[config.mk]
export PLATFORM = ihp-sg13g2
export DESIGN_NAME = lsu_ctrl
export DESIGN_NICKNAME = d
export VERILOG_FILES = /design/src/rtl/decoder_pkg.sv /design/src/rtl/lsu_pkg.sv /design/src/rtl/lsu_rdata_ext.sv /design/src/rtl/lsu_ctrl.sv
export SDC_FILE = /design/constraint.sdc
export NUM_CORES = 1
export LEC_CHECK = 0
export ABC_CLOCK_PERIOD_IN_PS = 1550
export BUFFER_PORTS_ARGS = -buffer_cell sg13g2_buf_2
export CORE_UTILIZATION = 47
export CTS_BUF_LIST = sg13g2_buf_2 sg13g2_buf_4 sg13g2_buf_8
export DETAILED_ROUTE_END_ITERATION = 12
export GPL_TIMING_DRIVEN = 0
export PLACE_DENSITY = 0.75
export SYNTH_ARGS = -nofsm -noshare
export SYNTH_HDL_FRONTEND = slang
export SYNTH_HIERARCHICAL = 1
export SYNTH_SLANG_ARGS = --single-unit
[constraint.sdc]
create_clock -name clk_i -period 1.55 [get_ports clk_i]
set_input_delay 0.31 -clock clk_i [delete_from_list [all_inputs] [get_ports clk_i]]
set_output_delay 0.31 -clock clk_i [all_outputs]
set_load 0.02 [all_outputs]
[src/rtl/decoder_pkg.sv]
`default_nettype none
// ============================================================================
// Module      : decoder_pkg
// Description : Load/store access-type encodings shared by the decoder and
//               the LSU. Values follow the RV32 funct3 field of LOAD/STORE.
// Revision    : 1.0 - initial release
// ============================================================================
package decoder_pkg;

  localparam logic [2:0] LDST_B  = 3'b000;
  localparam logic [2:0] LDST_H  = 3'b001;
  localparam logic [2:0] LDST_W  = 3'b010;
  localparam logic [2:0] LDST_BU = 3'b100;
  localparam logic [2:0] LDST_HU = 3'b101;

endpackage
`default_nettype wire

[src/rtl/lsu_pkg.sv]
`default_nettype none
// ============================================================================
// Module      : lsu_pkg
// Description : LSU-wide types and constants: controller state encoding,
//               base byte-enable patterns and the access legality rule.
// Revision    : 1.0 - initial release
// ============================================================================
package lsu_pkg;

  import decoder_pkg::*;

  typedef enum logic [1:0] {
    LSU_IDLE   = 2'd0,
    LSU_ACCESS = 2'd1,
    LSU_DONE   = 2'd2
  } lsu_state_t;

  // Byte-enable patterns for lane 0; shifted to the addressed lane.
  localparam logic [3:0] LSU_BE_B = 4'b0001;
  localparam logic [3:0] LSU_BE_H = 4'b0011;
  localparam logic [3:0] LSU_BE_W = 4'b1111;

  // Naturally aligned accesses only; unsigned variants exist for loads only.
  function automatic logic lsu_access_legal(input logic       we,
                                            input logic [2:0] size,
                                            input logic [1:0] off);
    logic ok;
    case (size)
      LDST_B:  ok = 1'b1;
      LDST_BU: ok = ~we;
      LDST_H:  ok = ~off[0];
      LDST_HU: ok = ~we & ~off[0];
      LDST_W:  ok = (off == 2'b00);
      default: ok = 1'b0;
    endcase
    return ok;
  endfunction

endpackage
`default_nettype wire

[src/rtl/lsu_rdata_ext.sv]
`default_nettype none
// ============================================================================
// Module      : lsu_rdata_ext
// Description : Combinational load-data lane select and sign/zero extension.
// Ports       : rdata_i  - raw 32-bit word from memory
//               size_i   - access type (LDST_* encoding)
//               off_i    - byte offset within the word (addr[1:0])
//               data_o   - extended 32-bit load result
// Revision    : 1.0 - initial release
// ============================================================================
module lsu_rdata_ext
  import decoder_pkg::*;
(
  input  logic [31:0] rdata_i,
  input  logic [2:0]  size_i,
  input  logic [1:0]  off_i,
  output logic [31:0] data_o
);

  logic [7:0]  byte_sel;
  logic [15:0] half_sel;

  always_comb begin
    case (off_i)
      2'd0:    byte_sel = rdata_i[7:0];
      2'd1:    byte_sel = rdata_i[15:8];
      2'd2:    byte_sel = rdata_i[23:16];
      default: byte_sel = rdata_i[31:24];
    endcase
    half_sel = off_i[1] ? rdata_i[31:16] : rdata_i[15:0];

    case (size_i)
      LDST_B:  data_o = {{24{byte_sel[7]}}, byte_sel};
      LDST_BU: data_o = {24'd0, byte_sel};
      LDST_H:  data_o = {{16{half_sel[15]}}, half_sel};
      LDST_HU: data_o = {16'd0, half_sel};
      default: data_o = rdata_i;
    endcase
  end

endmodule
`default_nettype wire

[src/rtl/lsu_ctrl.sv]
`default_nettype none
// ============================================================================
// Module      : lsu_ctrl
// Description : Single-outstanding load/store controller between the core
//               and a ready-handshake memory port, with bus timeout.
// Ports       : clk_i, rst_ni          - clock, async active-low reset
//               core_req/we/size/addr/wd_i - memory instruction from decoder
//               core_rd_o              - extended load data (held)
//               core_stall_o           - stall PC / regfile write
//               core_misalign_o        - pulse: illegal/misaligned access
//               core_fault_o           - pulse: bus timeout
//               mem_req/we/be/addr/wd_o - memory request
//               mem_rd_i, mem_ready_i  - memory response
// Revision    : 1.0 - initial release
// ============================================================================
module lsu_ctrl
  import decoder_pkg::*;
  import lsu_pkg::*;
#(
  parameter int unsigned TIMEOUT_CYCLES = 255
) (
  input  logic        clk_i,
  input  logic        rst_ni,
  input  logic        core_req_i,
  input  logic        core_we_i,
  input  logic [2:0]  core_size_i,
  input  logic [31:0] core_addr_i,
  input  logic [31:0] core_wd_i,
  output logic [31:0] core_rd_o,
  output logic        core_stall_o,
  output logic        core_misalign_o,
  output logic        core_fault_o,
  output logic        mem_req_o,
  output logic        mem_we_o,
  output logic [3:0]  mem_be_o,
  output logic [31:0] mem_addr_o,
  output logic [31:0] mem_wd_o,
  input  logic [31:0] mem_rd_i,
  input  logic        mem_ready_i
);

  localparam logic [7:0] TMO_LIMIT = 8'(TIMEOUT_CYCLES);

  lsu_state_t  state_q, state_d;
  logic        we_q, we_d;
  logic [2:0]  size_q, size_d;
  logic [3:0]  be_q, be_d;
  logic [31:0] addr_q, addr_d;
  logic [31:0] wd_q, wd_d;
  logic [31:0] rd_q, rd_d;
  logic [7:0]  cnt_q, cnt_d;
  logic        fault_q, fault_d;

  logic        stall_c, misalign_c, legal_c;
  logic [3:0]  be_new;
  logic [31:0] wd_new, ext_data;

  // Extension uses the registered request so core inputs may change freely.
  lsu_rdata_ext u_rdata_ext (
    .rdata_i (mem_rd_i),
    .size_i  (size_q),
    .off_i   (addr_q[1:0]),
    .data_o  (ext_data)
  );

  assign legal_c = lsu_access_legal(core_we_i, core_size_i, core_addr_i[1:0]);

  always_comb begin
    case (core_size_i)
      LDST_B, LDST_BU: begin
        be_new = LSU_BE_B << core_addr_i[1:0];
        wd_new = {4{core_wd_i[7:0]}};
      end
      LDST_H, LDST_HU: begin
        be_new = LSU_BE_H << {core_addr_i[1], 1'b0};
        wd_new = {2{core_wd_i[15:0]}};
      end
      default: begin
        be_new = LSU_BE_W;
        wd_new = core_wd_i;
      end
    endcase
  end

  always_comb begin
    state_d    = state_q;
    we_d       = we_q;
    size_d     = size_q;
    be_d       = be_q;
    addr_d     = addr_q;
    wd_d       = wd_q;
    rd_d       = rd_q;
    cnt_d      = cnt_q;
    fault_d    = fault_q;
    stall_c    = 1'b0;
    misalign_c = 1'b0;

    case (state_q)
      LSU_IDLE: begin
        if (core_req_i) begin
          if (legal_c) begin
            stall_c = 1'b1;
            we_d    = core_we_i;
            size_d  = core_size_i;
            be_d    = be_new;
            addr_d  = core_addr_i;
            wd_d    = wd_new;
            cnt_d   = 8'd0;
            fault_d = 1'b0;
            state_d = LSU_ACCESS;
          end else begin
            misalign_c = 1'b1;
          end
        end
      end
      LSU_ACCESS: begin
        stall_c = 1'b1;
        // Ready wins over a timeout landing in the same cycle.
        if (mem_ready_i) begin
          if (!we_q) rd_d = ext_data;
          state_d = LSU_DONE;
        end else begin
          cnt_d = cnt_q + 8'd1;
          if (cnt_d == TMO_LIMIT) begin
            fault_d = 1'b1;
            if (!we_q) rd_d = 32'd0;
            state_d = LSU_DONE;
          end
        end
      end
      LSU_DONE: begin
        state_d = LSU_IDLE;
      end
      default: begin
        state_d = LSU_IDLE;
      end
    endcase
  end

  always_ff @(posedge clk_i or negedge rst_ni) begin
    if (!rst_ni) begin
      state_q <= LSU_IDLE;
      we_q    <= 1'b0;
      size_q  <= 3'd0;
      be_q    <= 4'd0;
      addr_q  <= 32'd0;
      wd_q    <= 32'd0;
      rd_q    <= 32'd0;
      cnt_q   <= 8'd0;
      fault_q <= 1'b0;
    end else begin
      state_q <= state_d;
      we_q    <= we_d;
      size_q  <= size_d;
      be_q    <= be_d;
      addr_q  <= addr_d;
      wd_q    <= wd_d;
      rd_q    <= rd_d;
      cnt_q   <= cnt_d;
      fault_q <= fault_d;
    end
  end

  // Combinational core handshakes are masked so reset forces them low too.
  assign core_stall_o    = stall_c & rst_ni;
  assign core_misalign_o = misalign_c & rst_ni;
  assign core_fault_o    = (state_q == LSU_DONE) & fault_q;
  assign core_rd_o       = rd_q;
  assign mem_req_o       = (state_q == LSU_ACCESS);
  assign mem_we_o        = we_q;
  assign mem_be_o        = be_q;
  assign mem_addr_o      = addr_q;
  assign mem_wd_o        = wd_q;

endmodule
`default_nettype wire

# ---- Yosys cells after proc, flatten, opt, wreduce, memory -nomap -nowiden
# Cells that the tools add are included.
dict set report classes {
  bitwise_logic 7
  mux 30
  n_eq_ne 17
  reduce_logical 14
  n_addsub 1
  shift 2
}
# operator count
set ops {}
lappend ops {{$mux W32} 4}
lappend ops {{$pmux W32 S4} 1}
lappend ops {{$pmux W32 S2} 1}
lappend ops {{$mux W8} 3}
lappend ops {{$pmux W8 S3} 1}
lappend ops {{$mux W16} 1}
lappend ops {{$pmux W8 S2} 1}
lappend ops {{$eq A3 B3 Y1 const B} 4}
lappend ops {{$mux W1} 9}
lappend ops {{$reduce_and A3 Y1} 3}
lappend ops {{$add A8 B1 Y8 const B} 1}
lappend ops {{$eq A8 B8 Y1 const B} 1}
lappend ops {{$mux W2} 4}
lappend ops {{$pmux W4 S2} 1}
lappend ops {{$eq A3 B1 Y1 const B} 2}
lappend ops {{$logic_not A2 Y1} 3}
lappend ops {{$logic_not A3 Y1} 2}
lappend ops {{$ne A2 B2 Y1 const B} 3}
lappend ops {{$pmux W1 S5} 1}
lappend ops {{$reduce_and A5 Y1} 1}
lappend ops {{$and A1 B1 Y1} 4}
lappend ops {{$eq A2 B1 Y1 const B} 2}
lappend ops {{$eq A2 B2 Y1 const B} 2}
lappend ops {{$pmux W1 S2} 2}
lappend ops {{other kinds (10)} 14}
dict set report word_totals {
  inputBits 104
  out_inout_bits 105
  ff_bits 115
  wordCells 80
}

# ---- Logic depth before layout (Yosys ltp)
# Gate-level depths: netlist of run 1.
dict set report depth {
  word_depth 7
  mapped_depth 9
  depth_no_buf 6
}

# ---- By module
# Netlist of run 1, hierarchy kept.
# mod area_each_um2 cells_each seq_area_each_um2 n_inst
set by_module_without_submodules {}
lappend by_module_without_submodules {lsu_ctrl 9571.0 407 5633.7 1}
lappend by_module_without_submodules {lsu_rdata_ext 1467.1 140 0.0 1}

# ---- Least setup slack after synthesis of run 1
# No wires, ideal clock.
dict set report synth_path {
  path_type {input to output}
  from {in core_addr_i[0]}
  to {out core_stall_o}
  required_time_ns 1.240
  path_stages 7
  n_path_buf 3
  slack_ns 0.149
  arrival_ns 1.091
  path_cell_list {a221oi_1 or2_1 buf_8 nand2_2 buf_16 buf_16 a21oi_1}
}
dict set report synth_via {
  elab_chain_cells 7
  word_cells_on_any_way 8
  cone_classes {mux: 4; bitwise: 3; reduce/logical: 1}
}
# item line_no
set synth_rtl {}
lappend synth_rtl {{start, declared} lsu_ctrl.sv:27} ;# input logic [31:0] core_addr_i,
lappend synth_rtl {{$not A1 Y1} {lsu_pkg.sv:31, lsu_pkg.sv:32}}
lappend synth_rtl {{$and A1 B1 Y1} lsu_pkg.sv:32} ;# LDST_HU: ok = ~we & ~off[0];
lappend synth_rtl {{$pmux W1 S5 (*)} lsu_pkg.sv:28} ;# case (size)
lappend synth_rtl {{$mux W1 (*)} lsu_ctrl.sv:101} ;# if (legal_c) begin
lappend synth_rtl {{$mux W1 (*)} lsu_ctrl.sv:100} ;# if (core_req_i) begin
lappend synth_rtl {{$pmux W1 S2 (*)} lsu_ctrl.sv:98} ;# case (state_q)
lappend synth_rtl {{$and A1 B1 Y1 (*)} lsu_ctrl.sv:165} ;# assign core_stall_o = stall_c & rst_ni;
lappend synth_rtl {{end, declared} lsu_ctrl.sv:30} ;# output logic core_stall_o,
# Every way passes the cells marked *; elsewhere a longest branch is shown, timed or not.

# ---- Worst setup path after layout of run 1
dict set report layout_path {
  from {reg state_q[0]}
  to {out core_stall_o}
}
dict set report layout_via {
  elab_chain_cells 3
  word_cells_on_any_way 4
  cone_classes {eq/ne: 1; mux: 1; bitwise: 1; reduce/logical: 1}
}
# item line_no
set layout_rtl {}
lappend layout_rtl {{start, declared} lsu_ctrl.sv:44} ;# lsu_state_t state_q, state_d;
lappend layout_rtl {{start signal, assigned} lsu_ctrl.sv:152} ;# state_q <= state_d;
lappend layout_rtl {{$eq A2 B1 Y1 or $logic_not A2 Y1 (tied branches)} lsu_ctrl.sv:98}
lappend layout_rtl {{$pmux W1 S2 (*)} lsu_ctrl.sv:98}
lappend layout_rtl {{$and A1 B1 Y1 (*)} lsu_ctrl.sv:165}
# Marked as above.

==> summary.md, run 1 <==
| Metric | Value |
|---|---|
| Status | complete, but fails checks |
| Failing checks | max-fanout violations |
| Via count of the first global-routing pass | about 5600 |
| IO Pins | 209 |
| HP Start | core_addr_i[22] |
| Synth-to-layout area growth | 33.9% |
| Area fraction in and, or, nand and nor cells after synthesis | a little over an eighth |
| Clock sink count | between 100 and 150 |
| Total Routing Usage GR | 10.2% |
| WHS | between 0.2 and 0.25 ns |
| Worst-path clk slew | 0.02 ns |
| HP Class | primary input to flop |
| Synth cell types | 37 |
| N_diodes | 0 |
| H-tree Lvls | 5 |
| Power Total | 12.4 mW |
| Final Skew | ~0.007 ns |
| XOR/XNOR share of the synthesized area | less than 1% |
| Pwr per Cell Area | roughly 840 mW/mm^2 |
| WL Metal3 | between 10 and 15 mm |
| Critical-path cell list | nand2b_2 > nor2_2 > nand2_2 > buf_16 > buf_16 > buf_16 > a21oi_2 > buf_8 |
| Root Driver | buf_8 |
| CP arrival | 1.23 ns |
| Initial antenna violation count | 0 |
| FILL cells | 1110 |
| Global-route wire length before repair | around 40 mm |
| CTS tree | built |
| Compound-Gate Fraction of Synth Area | 12.1% |
| Final net count | about 1000 |
| Via density | between 6 and 7 |
| Crit path max fanout | 8 |
| Initial DRC Count | 268 |
| Chip Height | around 190 um |
| Setup Viol. Count Final | 0 |
| Antenna Nets Post-Route | 0 |
| Post-synth top flop | dfrbpq_1 |
| Post-Syn Area | ~0.011 sq mm |
| DP HPWL | between 20 and 25 mm |
| Finished Layout Cells | between 800 and 900 |
| Vias | 5351 |
| Kind of critical path | flop to output pin |
| RSZ-0062 raised after global routing | true |
| Placed cells | slightly above 800 |
| Yosys reg bits | approximately 120 |
| CP startpoint | state_q[0] |
| Post-route clock period utilization | between 90% and 100% |
| Most used cell, CP | buf_16 |
| Max-fanout violation count | 1 |
| Max-slew violation total from the final report | 0 |
| Pin count of the biggest net entering global routing | 17 |
| Critical Path Max Stage Delay | between 0.15 and 0.2 ns |
| Max Cap Violations | 0 |
| WL/cell | 30.9 um |
| Hold_buf cts | 0 |
| Synth top area share | between 50% and 60% |
| Die W | between 150 and 200 um |
| Max-slew headroom | between 80% and 90% |
| GPL Wtd Cong | around 0.59 |
| IO Port Bufs | 207 |
| Wire length on Metal4 | between 1 and 1.5 mm |
| WL Metal2 | 13.7 mm |
| Commonest cells in the netlist | 115 x dfrbpq_1, 94 x mux2_1, 44 x a21o_1 |
| Share of cells above drive strength 1 | 36.2% |
| CP max-delay cell | dfrbpq_2 |
| Most common cell in the synthesized netlist | dfrbpq_1 |
| Mux contribution to synthesized area | roughly 15% |
| Worst vdd ir | 0.0143 V |
| Cell count after synthesis | approximately 550 |
| Worst Setup End Kind | output pin |
| Remaining DRCs | 0 |
| Die footprint | 0.0354 sq mm |
| Reg-to-Reg Start | mem_addr_o[1] |
| Final hold viol count | 0 |
| Final min period | about 1.5 ns |
| Initial Utilization | 47.8% |
| Drt pass-1 iters | 5 |
| Synth area leaders | dfrbpq_1 51%, mux2_1 15%, a21o_1 5.1% |
| Worst EP required | between 1 and 1.5 ns |
| Total grt overflow | 0 |
| Main combinational cell family by area after synthesis | multiplexers |
| Cell taking the most area after synthesis | dfrbpq_1 |
| Worst slew pin tran | 0.290 ns |
| P_leak | 653 nW |
| Synth Net Count | 651 |
| Site Rows | 40 |
| Post-Syn Area per Cell | a little over 20 sq um |
| Critical Path Source Type | flop |
| Total wire length | 27.3 mm |
| Clk Latency, worst-skew pair | approximately 0.3 ns |
| Clock buffer depth | 3 |
| Num CTS Buffers | between 40 and 50 |
| F_max | roughly 650 MHz |
| Core region area | 0.0231 sq mm |
| Sequential share of the synthesized area | roughly half |
| Synth Warn # | 4 |
| N_taps | 0 |
==> logic make-up after synthesis <==
group | count (synthesis)
mux | 94
buf+inv | 49
compound gates | 124
xor+xnor | 2
simple gates | 163
flops | 115
==> flip-flops by register name, summed over array words and instances, names as in the netlist <==
signal / flops
cnt_q: 8
mem_be_o: 4
core_rd_o: 32
size_q: 3
mem_we_o: 1
fault_q: 1
mem_addr_o: 32
mem_wd_o: 32
state_q: 2
==> worst paths after layout <==
| path | end | slack [ns] | cells past startpoint |
|---|---|---|---|
| setup / recovery | core_stall_o | 0.006 | 8 |
| hold / removal | mem_addr_o[22] | 0.20 | 2 |
| setup reg to reg | core_rd_o[24] | 0.08 | 12 |
| hold reg to reg | fault_q | 0.29 | 2 |
| max in group asynchronous | mem_addr_o[18] | 0.60 | 4 |
| min in group asynchronous | core_rd_o[9] | 0.41 | 2 |
==> layer usage <==
metal	GRT usage, %	vias up	part of all wire [%]
Metal5	0	-	0.044
Metal4	0.339	2	4.1
Metal3	16.2	198	46
Metal2	25.4	2479	50
Metal1	-	2672	-
==> per-stage QoR <==
step | area [sq um] | setup TNS (ns) | setup WS [ns] | util [%]
global placement | 12900 | -41.67 | -0.785 | 56.0
CTS | 14700 | -0.946 | -0.143 | 63.8
detailed placement | 13300 | -31.08 | -0.925 | 57.7
floorplan | 11000 | 0 | 0.149 | -
global route | 14800 | -0.188 | -0.104 | 64.1
finish | 14800 | 0 | 0.00636 | 64.1
==> critical path: cells and delay by family (launching register included) <==
family	cells	cell delay (ns)
flops	1	0.19
simple gates	3	0.30
compound gates	1	0.09
buf+inv	4	0.35
==> layout make-up <==
class / count / area (sq um) / area share, %
buffer: 36 / 735 / 4.97
multi-input combinational: 383 / 4550 / 30.8
inverter: 11 / 72.6 / 0.491
sequential: 115 / 5640 / 38.1
clock inverter: 13 / 70.8 / 0.479
clock buffer: 49 / 1160 / 7.82
timing repair buffer: 275 / 2560 / 17.3
==> repair_timing <==
item / in CTS / in global routing
pin swaps: 3 / 4
endpoints found under the setup margin: 73 / 51
hold endpoints to repair: 0 / 0
setup buffers: 6 / 10
resized for setup: 25 / 10
==> power by group <==
| group | internal [mW] | switching (mW) |
|---|---|---|
| registers | 5.37 | 0.379 |
| logic | 1.61 | 1.65 |
| clock network | 2.33 | 1.07 |
==> layout by cell type (no fill, tap or decap), drive strengths merged <==
cell type / netlist / final
or4: 1 / 1
dfrbpq: 115 / 115
or3: 1 / 1
mux2: 94 / 94
nand4: 2 / 2
nor4: 4 / 4
nand2: 37 / 37
or2: 6 / 6
nand3b: 2 / 2
nor2: 30 / 30
nor3: 4 / 4
nand3: 10 / 10
and4: 1 / 1
xnor2: 2 / 2
a221oi: 2 / 2
a21o: 44 / 44
a22oi: 20 / 20
nand2b: 14 / 14
o21ai: 34 / 34
a21oi: 24 / 24
and2: 33 / 33
and3: 1 / 1
buf: 38 / 360
nor2b: 17 / 17
inv: 11 / 24
Power figures use the tool's default switching activity.
==> run 2, diff against run 1 <==
--- a/config.mk
+++ b/config.mk
@@ -11,8 +11,7 @@
 export CTS_BUF_LIST = sg13g2_buf_2 sg13g2_buf_4 sg13g2_buf_8
 export DETAILED_ROUTE_END_ITERATION = 12
 export GPL_TIMING_DRIVEN = 0
-export PLACE_DENSITY = 0.75
+export PLACE_DENSITY = 0.76
 export SYNTH_ARGS = -nofsm -noshare
 export SYNTH_HDL_FRONTEND = slang
-export SYNTH_HIERARCHICAL = 1
 export SYNTH_SLANG_ARGS = --single-unit
==> summary.md, run 2 <==
| Metric | Value |
|---|---|
| Critical Path Max Stage Delay | 0.17 ns (-0.02 ns) |
| Clock sink count | 115 (unchanged) |
| P_leak | 553 nW (-15%) |
| Final instance area | 0.0139 sq mm (-6.3%) |
| CP bufs+invs | 5 (+1) |
| Clk Latency, worst-skew pair | 0.30 ns (about the same) |
| DP HPWL | 20.8 mm (-3.0%) |
| Synth cell types | 30 (-19%) |
| Final Skew | 0.00699 ns (-0.000129 ns) |
| N_taps | 0 (unchanged) |
| CP max-delay cell | a221oi_1 |
| Pwr per Cell Area | 857 mW/mm^2 (+2.1%) |
| Clock buffer depth | 3 (unchanged) |
| Setup Viol. Count Final | 0 (unchanged) |
| Setup TNS | 0 ns (unchanged) |
| Worst Setup End Kind | output pin |
| Total wire length | 26.5 mm (-2.9%) |
| Share of cells above drive strength 1 | 33.4% (-2.8 points) |
| Drt pass-1 iters | 5 (unchanged) |
| Internal Power | 8.88 mW (-4.7%) |
| CP arrival | 1.16 ns (-0.07 ns) |
| Initial DRC Count | 348 (+30%) |
| Worst vdd ir | 0.0104 V (-27%) |
| Main combinational cell family by area after synthesis | simple AND/OR/NAND/NOR gates |
| Area fraction in and, or, nand and nor cells after synthesis | 16.4% (+3.2 points) |
| Kind of critical path | primary input to output pin |
| Max-fanout violation count | 1 (unchanged) |
| GPL Wtd Cong | 0.590 (about the same) |
| Setup WS pre-CTS | -0.631 ns (+0.294 ns) |
| Worst reg2reg path depth | 8 (-4) |
| F_max | 679 MHz (+4.8%) |
| Remaining DRCs | 0 (unchanged) |
| Root Driver | buf_8 |
| Total grt overflow | 0 (unchanged) |
| Synth area leaders | dfrbpq_1 56%, mux2_1 8.3%, nand2_1 6.0% |
| Chip Height | 181 um (-3.7%) |
| WL/cell | 29.6 um (-4.1%) |
| Hold depth | 3 (+1) |
| Mux contribution to synthesized area | 8.31% (-7.1 points) |
| Commonest cells after routing, fill and taps aside | 224 x buf_2, 114 x dfrbpq_1, 83 x nand2_1 |
| HP Class | primary input to flop |
| Post-Syn Area | 0.0100 sq mm (-9.0%) |
| Site Rows | 38 (-5.0%) |
| Synth Net Count | 657 (+0.92%) |
| Most common cell in the synthesized netlist | dfrbpq_1 |
| Via count of the first global-routing pass | 5509 (-0.97%) |
| Switch share | 25.2% (+0.26 points) |
| RSZ-0062 raised after global routing | false |
| Leading cell type in the layout, fill and taps excluded | buf_2 |
| IO Port Bufs | 207 (unchanged) |
| IO Pins | 209 (unchanged) |
| XOR/XNOR share of the synthesized area | 0.867% (+0.60 points) |
| HP Start | mem_ready_i |
| Worst Hold End | state_q[1] |
| Max Cap Violations | 0 (unchanged) |
| Flop pwr share | 48.2% (+1.8 points) |
| Num CTS Buffers | 49 (unchanged) |
| Yosys reg bits | 115 (unchanged) |
| Final net count | 986 (+1.1%) |
| Synth-to-layout area growth | 37.9% |
| Global-route wire length before repair | 39.7 mm (-2.5%) |
| Power Total | 11.9 mW (-4.3%) |
| Critical-path cell list | buf_16 > a221oi_1 > a21oi_2 > nand2b_1 > buf_8 > buf_16 > buf_16 > a21oi_2 > buf_8 |
| Sequential share of the synthesized area | 56.1% (+5.0 points) |
| Antenna Nets Post-Route | 0 (unchanged) |
| Cell count after synthesis | 553 (+1.1%) |
| Worst EP required | 1.24 ns (about the same) |
| FF-to-FF setup slack | 0.12 ns (+0.04 ns) |
| Reg2reg end | mem_addr_o[29] |
| Compound-Gate Fraction of Synth Area | 13.7% (+1.6 points) |
| CTS tree | built |
| Comb pwr share | 23.1% (-3.2 points) |
| Post-Syn Area per Cell | 18.2 sq um (-9.9%) |
| Post-synth top flop | dfrbpq_1 |
| Clock power share | 28.7% (+1.3 points) |
| Cell taking the most area after synthesis | dfrbpq_1 |
| Max-slew violation total from the final report | 0 (unchanged) |
| Initial antenna violation count | 0 (unchanged) |
| Synth Warn # | 1 (-3) |
| H-tree Lvls | 5 (unchanged) |
| Initial Utilization | 47.9% (+0.12 points) |
| Delay-heaviest family, CP | buffers and inverters |
| Reg-to-Reg Start | state_q[1] |
| Switch Pwr | 3.00 mW (-3.3%) |
| Worst slew pin tran | 0.270 ns (-0.0199 ns) |
| Final hold viol count | 0 (unchanged) |
| Synth top area share | 56.1% (+5.0 points) |
| Crit path max fanout | 6 (-2) |
| Setup ws final | 0.0772 ns (+0.0709 ns) |
| Post-route clock period utilization | 95.0% (-4.6 points) |
| Max-slew headroom | 89.2% (+0.79 points) |
| Placed Area | 0.0123 sq mm (-7.4%) |
| Failing checks | max-fanout violations |
| N_diodes | 0 (unchanged) |
| Hold_buf cts | 0 (unchanged) |
| Total Routing Usage GR | 10.6% (+0.42 points) |
| Via density | 5.96 (-1.8%) |
| Most used cell, CP | buf_16 |
| Final min period | 1.47 ns (-0.0709 ns) |
| Worst-path clk slew | 0.02 ns (about the same) |
| Pin count of the biggest net entering global routing | 17 (unchanged) |
| Die W | 181 um (-3.7%) |
| Status | complete, but fails checks |
| Critical Path Source Type | primary input |
| Vias | 5319 (-0.60%) |
| Die footprint | 0.0328 sq mm (-7.3%) |
| Core region area | 0.0210 sq mm (-9.2%) |
| Commonest cells in the netlist | 115 x dfrbpq_1, 83 x nand2_1, 51 x o21ai_1 |
run 2: cell types whose count changed after synthesis, sizes merged, moves of 8 or more:
cell	before	now
mux2	94	46
nand2	37	85
and2	33	0
a21o	44	18
a21oi	24	50
o21ai	34	51
nand3	10	26
nor2b	17	33
nor2	30	22
run 2: cell type report:
| cell class | instances | area [sq um] |
|---|---|---|
| clock inverters | 13 | 70.8 |
| clock buffers | 49 | 1160 |
| repair buffers | 280 | 2580 |
| multi-input cells | 388 | 3960 |
| flip-flops and latches | 115 | 5640 |
| plain buffers | 39 | 410 |
| inverters | 9 | 49.0 |
| fillers | 1035 | 7100 |
run 2: per-stage QoR:
step	cells	util (%)	hold slack, ns
finish	893	66.1	0.207
floorplan	553	-	0.262
global route	893	66.1	0.181
detailed placement	815	58.8	0.278
CTS	885	66.0	0.194
global placement	760	56.9	0.272
run 2: repair_timing:
item                                    CTS  global route
resized for setup                        23             6
pin swaps                                 2             5
setup buffers                            12            11
endpoints found under the setup margin   11            29
run 2: power by group through the flow:
| stage | registers (mW) | logic [mW] | clock network (mW) |
|---|---|---|---|
| floorplan | 6.19 | 0.962 | 0 |
| global placement | 5.71 | 2.58 | 0 |
| detailed placement | 5.74 | 2.70 | 0 |
| CTS | 5.72 | 2.76 | 3.43 |
| global route | 5.79 | 2.96 | 3.61 |
| finish | 5.72 | 2.75 | 3.41 |
run 2: routing by layer:
metal / wire (um) / vias to the layer above / global-route usage (%)
Metal3: 11700 / 172 / 16.5
Metal4: 1010 / 2 / 0.0683
Metal1: - / 2678 / -
Metal5: 4 / - / 0
Metal2: 13800 / 2467 / 27.2
run 2: worst max-delay path by stage:
stage / from / to / cells after the start / slack, ns
2_1_floorplan: core_addr_i[0] / core_stall_o / 7 / 0.15
3_3_place_gp: rst_ni / core_misalign_o / 3 / -0.69
3_5_place_dp: core_addr_i[0] / core_stall_o / 11 / -0.63
4_1_cts: core_size_i[0] / core_stall_o / 10 / 0.0007
5_1_grt: state_q[1] / core_stall_o / 7 / 0.006
6_report: core_size_i[0] / core_stall_o / 9 / 0.08
run 2: kinds of logic after synthesis:
group,count (synthesis)
DFF,115
xor gates and xnor gates,6
and+or+nand+nor,197
AOI/OAI and AO/OA,139
muxes,46
buffers and inverters,50
run 2: worst min-delay path, delay by kind of cell:
family	cells	cell delay (ns)
AND/OR/NAND/NOR	2	0.09
buffers and inverters	1	0.06
==> run 3, diff against run 2 <==
--- a/config.mk
+++ b/config.mk
@@ -7,11 +7,10 @@
 export LEC_CHECK = 0
 export ABC_CLOCK_PERIOD_IN_PS = 1550
 export BUFFER_PORTS_ARGS = -buffer_cell sg13g2_buf_2
-export CORE_UTILIZATION = 47
+export CORE_UTILIZATION = 29
 export CTS_BUF_LIST = sg13g2_buf_2 sg13g2_buf_4 sg13g2_buf_8
 export DETAILED_ROUTE_END_ITERATION = 12
 export GPL_TIMING_DRIVEN = 0
-export PLACE_DENSITY = 0.76
 export SYNTH_ARGS = -nofsm -noshare
 export SYNTH_HDL_FRONTEND = slang
 export SYNTH_SLANG_ARGS = --single-unit
==> summary.md, run 3 (synthesized netlist as in run 2, its figures left out) <==
| Metric | Value |
|---|---|
| Post-route clock period utilization | 94.1% (-0.91 points) |
| Worst EP required | 1.24 ns (about the same) |
| Reg-to-Reg Start | mem_addr_o[1] |
| H-tree Lvls | 5 (unchanged) |
| Clk Latency, worst-skew pair | 0.30 ns (about the same) |
| Worst reg2reg path depth | 9 (+1) |
| Total Routing Usage GR | 7.64% (-3.0 points) |
| Antenna Nets Post-Route | 0 (unchanged) |
| N_diodes | 0 (unchanged) |
| FF-to-FF setup slack | 0.12 ns (about the same) |
| Hold_buf cts | 0 (unchanged) |
| Final Skew | 0.00522 ns (-0.00177 ns) |
| HP Class | primary input to flop |
| Worst-path clk slew | 0.02 ns (about the same) |
| Final core utilization | 41.3% (-25 points) |
| Clock sink count | 115 (unchanged) |
| Root Driver | buf_8 |
| Die footprint | 0.0489 sq mm (+49%) |
| Multi-input combinational cell area | 0.00396 sq mm (unchanged) |
| CTS tree | built |
| Hold depth | 2 (-1) |
| Pin count of the biggest net entering global routing | 17 (unchanged) |
| Worst Hold End | mem_addr_o[4] |
| Synth-to-layout area growth | 38.4% |
| Final min period | 1.46 ns (-0.0140 ns) |
| Global-route wire length before repair | 41.6 mm (+5.0%) |
| Setup Viol. Count Final | 0 (unchanged) |
| Kind of critical path | primary input to output pin |
| Total grt overflow | 0 (unchanged) |
| Site Rows | 48 (+26%) |
| HP Start | core_addr_i[4] |
| GPL Wtd Cong | 0.551 (-6.6%) |
| Drt pass-1 iters | 4 (-1) |
| Via count of the first global-routing pass | 5586 (+1.4%) |
| Leading cell type in the layout, fill and taps excluded | buf_2 |
| Worst Setup End Kind | output pin |
| Initial Utilization | 29.8% (-18 points) |
| Worst slew pin tran | 0.284 ns (+0.0140 ns) |
| Critical Path Source Type | primary input |
| Setup WS pre-CTS | -0.679 ns (-0.0484 ns) |
| CP arrival | 1.15 ns (about the same) |
| Failing checks | max-fanout violations |
| Max Cap Violations | 0 (unchanged) |
| RSZ-0062 raised after global routing | true |
| Die W | 221 um (+22%) |
| Share of cells above drive strength 1 | 33.6% (+0.26 points) |
| Num CTS Buffers | 49 (unchanged) |
| IO Port Bufs | 207 (unchanged) |
| Initial DRC Count | 254 (-27%) |
| FILL cells | 2128 (+110%) |
| Final hold viol count | 0 (unchanged) |
| Remaining DRCs | 0 (unchanged) |
| Status | complete, but fails checks |
| Chip Height | 221 um (+22%) |
| WL/cell | 31.7 um (+7.1%) |
| Via density | 5.79 (-2.8%) |
| Commonest cells after routing, fill and taps aside | 224 x buf_2, 114 x dfrbpq_1, 83 x nand2_1, 83 x buf_1, 59 x buf_8 |
| Vias | 5198 (-2.3%) |
| Max-fanout violation count | 1 (unchanged) |
| Setup ws final | 0.0913 ns (+0.0140 ns) |
| Reg area | 0.00564 sq mm (unchanged) |
| Placed Area | 0.0123 sq mm (unchanged) |
| Initial antenna violation count | 0 (unchanged) |
| N_taps | 0 (unchanged) |
| Total wire length | 28.5 mm (+7.7%) |
| Core region area | 0.0337 sq mm (+61%) |
| P_leak | 1330 nW (+140%) |
| IO Pins | 209 (unchanged) |
| Reg2reg end | core_rd_o[7] |
| Clock buffer depth | 3 (unchanged) |
| DP HPWL | 22.7 mm (+9.1%) |
| Pwr per Cell Area | 855 mW/mm^2 (-0.21%) |
| Crit path max fanout | 5 (-1) |
| Final net count | 991 (+0.51%) |
| Max-slew violation total from the final report | 0 (unchanged) |
| Worst vdd ir | 0.0107 V (+2.6%) |
| F_max | 686 MHz (+0.96%) |
| Final instance area | 0.0139 sq mm (+0.33%) |
| Max-slew headroom | 88.7% (-0.56 points) |
run 3: cell count changes in the layout (fill, tap and decap cells not counted):
cell,delta
and3_1,-1
buf_4,+2
and3_2,+1
buf_8,+2
buf_16,-1
buf_1,+2
run 3: final cells by class:
cell class,instances,share of cell area [%]
sequential,115,40.5
multi-input combinational,388,28.5
timing repair buffer,285,18.9
clock buffer,49,8.31
buffer,39,2.95
clock inverter,13,0.509
inverter,9,0.352
run 3: how the worst max path moves through the flow:
stage	startpoint	end
after floorplan	core_addr_i[0]	core_stall_o
after global placement	rst_ni	core_misalign_o
after detailed placement	core_addr_i[0]	core_stall_o
after CTS	state_q[1]	core_stall_o
after global routing	state_q[1]	core_stall_o
final	core_size_i[2]	core_stall_o
run 3: what timing repair did:
item	CTS	global route
setup buffers	11	17
setup endpoints to repair	14	61
pin swaps	3	6
gates resized for setup	28	8
run 3: routing by layer:
layer | vias to the layer above | part of all wire [%] | GRT usage, % | wire length [um]
Metal5 | - | 0 | 0 | 0
Metal4 | 0 | 2.0 | 0.0180 | 579
Metal3 | 94 | 47 | 13.0 | 13300
Metal2 | 2418 | 51 | 18.0 | 14600
Metal1 | 2686 | - | - | -
run 3: worst max-delay path: stages:
cell      delay (ns)
buf_2           0.07
a221oi_1        0.17
a21oi_2         0.06
nand2b_1        0.12
buf_8           0.10
buf_16          0.07
buf_16          0.07
a21oi_2         0.08
buf_8           0.09
run 3: metrics by stage:
stage	hold WS (ns)	std cells	TNS (ns)	total power, mW
global placement	0.272	760	-53.39	8.34
floorplan	0.262	553	0	7.15
finish	0.199	898	0	11.9
detailed placement	0.276	815	-8.03	8.45
CTS	0.176	884	-0.0170	12.0
global route	0.162	898	-0.00168	12.4
run 3: power breakdown:
part	switching (mW)	internal, mW
Clock	1.11	2.33
Sequential	0.332	5.35
Combinational	1.56	1.20
